## config.mk

```make
export PLATFORM = asap7
export DESIGN_NAME = modclk_trigger_decoder_flat
export DESIGN_NICKNAME = d
export VERILOG_FILES = /design/src/rtl/combiner_pkg.sv /design/src/rtl/modclk_trigger_decoder_if.sv /design/src/rtl/modclk_sync_edge.sv /design/src/rtl/modclk_trigger_decoder.sv /design/src/flat_wrapper.sv
export SDC_FILE = /design/constraint.sdc
export NUM_CORES = 1
export LEC_CHECK = 0
export ABC_CLOCK_PERIOD_IN_PS = 645
export CORE_ASPECT_RATIO = 0.7
export CORE_MARGIN = 1
export CORE_UTILIZATION = 48
export CORNER = WC
export DETAILED_ROUTE_END_ITERATION = 8
export DONT_BUFFER_PORTS = 1
export GPL_TIMING_DRIVEN = 0
export PLACE_DENSITY = 0.76
export SLEW_MARGIN = 0
export SYNTH_ARGS = -nofsm -noshare
export SYNTH_HDL_FRONTEND = slang
export SYNTH_SLANG_ARGS = --single-unit
```

## constraint.sdc

```tcl
# times in ps, capacitances in fF
create_clock -name osc_clk0 -period 645 [get_ports osc_clk0]
set_input_delay 32.25 -clock osc_clk0 [delete_from_list [all_inputs] [get_ports osc_clk0]]
set_output_delay 32.25 -clock osc_clk0 [all_outputs]
set_load 0.5 [all_outputs]
```

## src/rtl/combiner_pkg.sv

```systemverilog
// Types and constants shared by the trigger combiner and the mPMT-side decoder,
// plus the per-period classifier used by the decoder.
package combiner_pkg;

  typedef enum logic [1:0] {
    HUNT = 2'd0,
    ACQ  = 2'd1,
    LOCK = 2'd2
  } state_t;

  localparam logic MODE_DUTY    = 1'b1;
  localparam logic MODE_MISSING = 1'b0;

  localparam int N_SAMP_DEF = 16;
  localparam int TOL_DEF    = 2;

  typedef struct packed {
    logic good;
    logic bval;
  } decision_t;

  // p = samples in the period, h = high samples in it
  function automatic decision_t classify(input int p, input int h, input logic mode,
                                         input int n_samp, input int tol);
    decision_t d;
    d.good = 1'b0;
    d.bval = 1'b0;
    if (mode == MODE_DUTY) begin
      if (p >= n_samp - tol && p <= n_samp + tol && 2 * h != p) begin
        d.good = 1'b1;
        d.bval = (2 * h > p);
      end
    end else begin
      if (p >= n_samp - tol && p <= n_samp + tol) begin
        d.good = 1'b1;
        d.bval = 1'b0;
      end else if (p >= 2 * n_samp - tol && p <= 2 * n_samp + tol) begin
        d.good = 1'b1;
        d.bval = 1'b1;
      end
    end
    return d;
  endfunction

endpackage

```

## src/rtl/modclk_trigger_decoder_if.sv

```systemverilog
// Signal bundle between the cable receiver / trigger logic and the decoder.
// No handshake: mod_in is a free-running carrier, results are one-cycle strobes.
interface modclk_trigger_decoder_if;
  import combiner_pkg::*;

  logic       mod_in;
  logic       trig_sel;
  logic       trig_out;
  logic       trig_valid;
  logic       trig_pulse;
  logic       locked;
  logic [7:0] err_count;
  state_t     dbg_state;

  modport master (
    output mod_in, trig_sel,
    input  trig_out, trig_valid, trig_pulse, locked, err_count, dbg_state
  );

  modport slave (
    input  mod_in, trig_sel,
    output trig_out, trig_valid, trig_pulse, locked, err_count, dbg_state
  );

endinterface

```

## src/rtl/modclk_sync_edge.sv

```systemverilog
// Two-flop synchroniser for the asynchronous carrier plus a registered rising-edge
// detector; o_s is delayed one flop so that o_rise and o_s=1 coincide on the edge sample.
module modclk_sync_edge (
  input  logic osc_clk0,
  input  logic reset_n,
  input  logic i_d,
  output logic o_s,
  output logic o_rise
);

  logic r_s1;
  logic r_s2;
  logic r_s3;
  logic r_rise;

  always_ff @(posedge osc_clk0) begin
    if (!reset_n) begin
      r_s1   <= 1'b0;
      r_s2   <= 1'b0;
      r_s3   <= 1'b0;
      r_rise <= 1'b0;
    end else begin
      r_s1   <= i_d;
      r_s2   <= r_s1;
      r_s3   <= r_s2;
      r_rise <= r_s2 & ~r_s3;
    end
  end

  assign o_s    = r_s3;
  assign o_rise = r_rise;

endmodule

```

## src/rtl/modclk_trigger_decoder.sv

```systemverilog
// Receive-side decoder for the trigger-modulated carrier: measures each carrier period,
// recovers one trigger bit per period and tracks lock and a saturating error count.
module modclk_trigger_decoder
  import combiner_pkg::*;
#(
  parameter int N_SAMP       = N_SAMP_DEF,
  parameter int TOL          = TOL_DEF,
  parameter int CNT_W        = 7,
  parameter int LOCK_PERIODS = 8
) (
  input  logic                     osc_clk0,
  input  logic                     reset_n,
  modclk_trigger_decoder_if.slave  dec_if
);

  localparam int               LC_W    = $clog2(LOCK_PERIODS + 1);
  localparam logic [CNT_W-1:0] CNT_MAX = {CNT_W{1'b1}};

  logic             w_s;
  logic             w_rise;
  logic [CNT_W-1:0] r_pcnt;
  logic [CNT_W-1:0] r_hcnt;
  logic             w_psat;
  decision_t        w_dec;
  logic             w_good;

  logic             r_sel;
  logic             w_mode_chg;

  state_t           r_state;
  state_t           w_state_nxt;
  logic [LC_W-1:0]  r_lock_cnt;
  logic [LC_W-1:0]  w_lock_nxt;
  logic             r_trig_out;
  logic             w_trig_nxt;
  logic             r_valid;
  logic             w_valid_nxt;
  logic             r_pulse;
  logic             w_pulse_nxt;
  logic             r_locked;
  logic             w_locked_nxt;
  logic             w_err_inc;
  logic [7:0]       r_err;

  modclk_sync_edge u_sync_edge (
    .osc_clk0 (osc_clk0),
    .reset_n  (reset_n),
    .i_d      (dec_if.mod_in),
    .o_s      (w_s),
    .o_rise   (w_rise)
  );

  // The edge sample opens the next period, so it is counted as its first sample.
  always_ff @(posedge osc_clk0) begin
    if (!reset_n) begin
      r_pcnt <= '0;
      r_hcnt <= '0;
    end else if (w_rise) begin
      r_pcnt <= CNT_W'(1);
      r_hcnt <= CNT_W'(1);
    end else begin
      if (r_pcnt != CNT_MAX)
        r_pcnt <= r_pcnt + CNT_W'(1);
      if (w_s && r_hcnt != CNT_MAX)
        r_hcnt <= r_hcnt + CNT_W'(1);
    end
  end

  always_ff @(posedge osc_clk0) begin
    if (!reset_n)
      r_sel <= dec_if.trig_sel;
    else
      r_sel <= dec_if.trig_sel;
  end

  assign w_mode_chg = (dec_if.trig_sel != r_sel);
  assign w_psat     = (r_pcnt == CNT_MAX);
  assign w_dec      = classify(int'(r_pcnt), int'(r_hcnt), r_sel, N_SAMP, TOL);
  assign w_good     = w_dec.good & ~w_psat;

  always_comb begin
    w_state_nxt  = r_state;
    w_lock_nxt   = r_lock_cnt;
    w_locked_nxt = r_locked;
    w_trig_nxt   = r_trig_out;
    w_valid_nxt  = 1'b0;
    w_pulse_nxt  = 1'b0;
    w_err_inc    = 1'b0;
    // HUNT is already waiting for an edge, so a mode change there changes nothing.
    if (r_state != HUNT && w_mode_chg) begin
      w_state_nxt  = ACQ;
      w_lock_nxt   = '0;
      w_locked_nxt = 1'b0;
    end else begin
      case (r_state)
        HUNT: begin
          w_lock_nxt = '0;
          if (w_rise)
            w_state_nxt = ACQ;
        end
        ACQ: begin
          if (w_rise) begin
            if (w_good) begin
              if (r_lock_cnt == LC_W'(LOCK_PERIODS - 1)) begin
                w_state_nxt  = LOCK;
                w_locked_nxt = 1'b1;
                w_lock_nxt   = '0;
              end else begin
                w_lock_nxt = r_lock_cnt + LC_W'(1);
              end
            end else begin
              w_err_inc  = 1'b1;
              w_lock_nxt = '0;
            end
          end else if (w_psat) begin
            w_state_nxt  = HUNT;
            w_err_inc    = 1'b1;
            w_lock_nxt   = '0;
            w_locked_nxt = 1'b0;
            w_trig_nxt   = 1'b0;
          end
        end
        LOCK: begin
          if (w_rise) begin
            if (w_good) begin
              w_trig_nxt  = w_dec.bval;
              w_valid_nxt = 1'b1;
              w_pulse_nxt = w_dec.bval & ~r_trig_out;
            end else begin
              w_err_inc    = 1'b1;
              w_locked_nxt = 1'b0;
              w_lock_nxt   = '0;
              w_state_nxt  = ACQ;
            end
          end else if (w_psat) begin
            w_state_nxt  = HUNT;
            w_err_inc    = 1'b1;
            w_lock_nxt   = '0;
            w_locked_nxt = 1'b0;
            w_trig_nxt   = 1'b0;
          end
        end
        default: begin
          w_state_nxt  = HUNT;
          w_lock_nxt   = '0;
          w_locked_nxt = 1'b0;
          w_trig_nxt   = 1'b0;
        end
      endcase
    end
  end

  always_ff @(posedge osc_clk0) begin
    if (!reset_n) begin
      r_state    <= HUNT;
      r_lock_cnt <= '0;
      r_locked   <= 1'b0;
      r_trig_out <= 1'b0;
      r_valid    <= 1'b0;
      r_pulse    <= 1'b0;
      r_err      <= 8'd0;
    end else begin
      r_state    <= w_state_nxt;
      r_lock_cnt <= w_lock_nxt;
      r_locked   <= w_locked_nxt;
      r_trig_out <= w_trig_nxt;
      r_valid    <= w_valid_nxt;
      r_pulse    <= w_pulse_nxt;
      if (w_err_inc && r_err != 8'hFF)
        r_err <= r_err + 8'd1;
    end
  end

  assign dec_if.trig_out   = r_trig_out;
  assign dec_if.trig_valid = r_valid;
  assign dec_if.trig_pulse = r_pulse;
  assign dec_if.locked     = r_locked;
  assign dec_if.err_count  = r_err;
  assign dec_if.dbg_state  = r_state;

endmodule

```

## src/flat_wrapper.sv

```systemverilog
// flat-port wrapper written by rule: the top's interface ports become plain ports
module modclk_trigger_decoder_flat import combiner_pkg::*;
#(
  parameter int N_SAMP       = N_SAMP_DEF,
  parameter int TOL          = TOL_DEF,
  parameter int CNT_W        = 7,
  parameter int LOCK_PERIODS = 8
)
  (osc_clk0, reset_n, dec_if_mod_in, dec_if_trig_sel, dec_if_trig_out, dec_if_trig_valid, dec_if_trig_pulse, dec_if_locked, dec_if_err_count, dec_if_dbg_state);
  modclk_trigger_decoder_if dec_if_i ();
  input  logic osc_clk0;
  input  logic reset_n;
  input wire logic [$bits(dec_if_i.mod_in)-1:0] dec_if_mod_in;
  input wire logic [$bits(dec_if_i.trig_sel)-1:0] dec_if_trig_sel;
  output wire logic [$bits(dec_if_i.trig_out)-1:0] dec_if_trig_out;
  output wire logic [$bits(dec_if_i.trig_valid)-1:0] dec_if_trig_valid;
  output wire logic [$bits(dec_if_i.trig_pulse)-1:0] dec_if_trig_pulse;
  output wire logic [$bits(dec_if_i.locked)-1:0] dec_if_locked;
  output wire logic [$bits(dec_if_i.err_count)-1:0] dec_if_err_count;
  output wire logic [$bits(dec_if_i.dbg_state)-1:0] dec_if_dbg_state;
  assign dec_if_i.mod_in = dec_if_mod_in;
  assign dec_if_i.trig_sel = dec_if_trig_sel;
  assign dec_if_trig_out = dec_if_i.trig_out;
  assign dec_if_trig_valid = dec_if_i.trig_valid;
  assign dec_if_trig_pulse = dec_if_i.trig_pulse;
  assign dec_if_locked = dec_if_i.locked;
  assign dec_if_err_count = dec_if_i.err_count;
  assign dec_if_dbg_state = dec_if_i.dbg_state;
  modclk_trigger_decoder #(.N_SAMP(N_SAMP), .TOL(TOL), .CNT_W(CNT_W), .LOCK_PERIODS(LOCK_PERIODS)) u_core (.osc_clk0(osc_clk0), .reset_n(reset_n), .dec_if(dec_if_i));
endmodule
```

==> qor.yml <==
cts:
  cts_inserted_buffers: 5
  cts.clk_slew.worst_paths_ps: 57
  cts.sink_count: 37
  clk_latency_ps: 79
  cts_tree: "built"
  cts_buffer_depth: 2
  post-cts-setup-buffers: 0
  cts-htree-levels: 2
  cts-root-buf: "BUFx2"
timing:
  finalCritPeriodShare: 0.897
  final_max_slew_viol_count: 0
  finalClockSkew_ps: 9.51
  hold_viol: 0
  holdWs_ps: 13.6
  fin_tns_setup_ps: 0
  setup_viol: 0
  fmax_mhz: 1730
  slew_headroom: 0.692
  min_period_ps: 579
  tightest_slew_ps: 98.5
  rsz0062_at_grt: "no"
worst_setup_path:
  critical_path.cell_chain: "OR3x1, OR5x1, NAND2x1, AND3x4, AND3x1, BUFx6f, AO21x1, AND3x2, BUFx2"
  path_max_fanout: 8
  path_class: "reg -> reg"
  critPathLaunchType: "flip-flop"
  cp.arrival_ps: 640
  cp_slowest_cell: "DFFHQNx1"
  cp.required_ps: 706
  slowest_delay_ps: 121
  end_kind: "flip-flop"
  cp_num_buf_inv: 2
  critPathTopFamily: "simple AND/OR/NAND/NOR gates"
grt:
  grt_pass1_vias: 1845
  grt_max_degree: 13
  grtUsageTotal: 0.0660
  grt-ovfl-total: 0
  grt_pass1_wl_um: 859
synthesis:
  yosys_most_used_dff: "DFFHQNx1"
  yosys.area.top_type: "DFFHQNx1"
  yosysUniqueCellTypes: 32
  synth_seq_cells: 37
  synth-seq-area-share: 0.356
  async_flop_share: 0
  syn-num-nets: 249
  synth_area_um2: 30.3
  yosysMostFrequentCell: "DFFHQNx1"
  synthTopCellsByCount: "DFFHQNx1, INVx1, AND2x2, AND3x1, OR3x1"
  syn_avg_cell_area_um2: 0.124
  synth_area_leaders: "DFFHQNx1, XNOR2x2, AND2x2"
  yosys_warnings: 1
  netlist_instances: 245
  synth_top_area_frac: 0.356
power_and_ir_drop:
  p_seq_frac: 0.465
  internal_power_mw: 0.0934
  powerDensity_nw_per_um2: 3550
  peakVddDrop_mv: 1.69
  power.switching_mw: 0.0260
  pwr-share-comb: 0.118
  p_sw_frac: 0.217
  p_clk_frac: 0.417
  p_leak_nw: 456
detailed_routing:
  drt-m2-wl_um: 225
  postRouteAntennaNets: 0
  firstDrtPassIters: 4
  dr_wl_m3_um: 222
  drt-total-wl_um: 516
  highest_layer: "M5"
  post_drt_wl_per_cell_um: 1.66
  drtIter0Drc: 57
  wl_m4_um: 58
  remaining_drc_errors: 0
  dr_total_vias: 2066
  viasPerCell: 6.64
cells_and_area:
  drive_above_1_share: 0.346
  multi_input_area_um2: 16.8
  fillers: 299
  seq_area_um2: 10.8
  area_growth_pct: 11.3
  diodes: 0
  nNetsFinal: 266
die:
  fp.dieW_um: 11.5
  start_util: 0.495
  core-area_um2: 61.2
  die_h_um: 8.65
  rows: 24
  die_area_um2: 99.5
  ioPinCount: 18
place:
  hpwl_um: 382
  io_buffers: 0
  routabilityCongestion: 0.555
run:
  cap_violations: 0
outcome:
  status: "finished, final reports clean"
worst_hold_path:
  worstHoldPathType: "in -> reg"
==> metal layers <==
layer	GRT usage	vias up
M7	0	-
M6	0	0
M5	0.0122	0
M4	0.0295	16
M3	0.115	104
M2	0.166	1091
M1	-	855
==> area by class of cell <==
class,count,area share
multi-input cells,159,0.496
plain buffers,13,0.0358
repair buffers,10,0.0216
well taps,48,0.0414
inverters,36,0.0466
clock buffers,8,0.0388
flip-flops and latches,37,0.319
==> final timing paths <==
| path | slack (ps) | from | to | cells past startpoint |
|---|---|---|---|---|
| worst max register to register | 66 | u_core.r_pcnt[2]$_SDFFE_PP0P_ | u_core.dec_if.err_count[3]$_SDFFE_PN0P_ | 9 |
| worst min-delay path | 14 | reset_n | u_core.u_sync_edge.o_rise$_SDFF_PN0_ | 3 |
| worst max-delay path | 66 | u_core.r_pcnt[2]$_SDFFE_PP0P_ | u_core.dec_if.err_count[3]$_SDFFE_PN0P_ | 9 |
| worst min register to register | 71 | u_core.u_sync_edge.r_s1$_SDFF_PN0_ | u_core.u_sync_edge.r_s2$_SDFF_PN0_ | 1 |
==> repair_timing <==
item,CTS,global route
resized for setup,0,0
endpoints found under the hold margin,21,0
hold buffers,10,0
==> power by group through the flow <==
stage          combinational, mW  sequential [mW]  clock [mW]
2_1_floorplan             0.0121           0.0579           0
3_3_place_gp              0.0132           0.0580           0
3_5_place_dp              0.0132           0.0580           0
4_1_cts                   0.0142           0.0557      0.0505
5_1_grt                   0.0150           0.0558      0.0526
6_report                  0.0142           0.0557      0.0500
==> through the flow <==
step	util	instances	cell area [um^2]	power [mW]	setup WS, ps
2_1_floorplan	-	245	30.3	0.0700	132
3_3_place_gp	0.518	293	31.7	0.0712	106
3_5_place_dp	0.518	293	31.7	0.0713	102
4_1_cts	0.552	311	33.8	0.120	69.6
5_1_grt	0.552	311	33.8	0.123	52.2
6_report	0.552	311	33.8	0.120	66.2
==> tightest hold or removal path, delay by kind of cell <==
kind,cells,cell delay (ps)
buffers and inverters,2,61
AND/OR/NAND/NOR,1,29
==> flip-flops by register name (all words and copies together), names as in the netlist <==
signal and cells:
u_core.dec_if.dbg_state 2, u_core.dec_if.err_count 8, u_core.dec_if.locked 1, u_core.dec_if.trig_out 1
u_core.dec_if.trig_pulse 1, u_core.dec_if.trig_valid 1, u_core.r_hcnt 7, u_core.r_lock_cnt 4
u_core.r_pcnt 7, u_core.r_sel 1, u_core.u_sync_edge.o_rise 1, u_core.u_sync_edge.o_s 1
u_core.u_sync_edge.r_s1 1, u_core.u_sync_edge.r_s2 1
==> cell usage in the layout, fill, tap and decap left out, types with 2 or more instances in the layout <==
master    instances
DFFHQNx1         37
INVx1            36
BUFx2            23
AND2x2           19
AND3x1           17
OR3x1            14
XNOR2x2          12
AO21x1           12
NAND2x1          11
OA21x2           10
OAI21x1           8
OA211x2           8
AND4x1            8
NOR2x1            7
OR2x2             5
OR4x1             4
AOI21x1           4
BUFx6f            3
BUFx3             3
NOR3x1            3
AND3x2            3
OR5x1             2
AO32x1            2
AOI211x1          2
BUFx24            2
==> kinds of logic (layout without fill, tap and decap cells) <==
group | Yosys count | after routing | share of synthesized area
fa+ha+maj | 1 | 1 | 0.00432
simple gates | 96 | 96 | 0.300
flops | 37 | 37 | 0.356
buf+inv | 49 | 67 | 0.0918
xor+xnor | 14 | 14 | 0.0745
compound gates | 48 | 48 | 0.173
No activity file was read; power rests on OpenSTA's default activity.
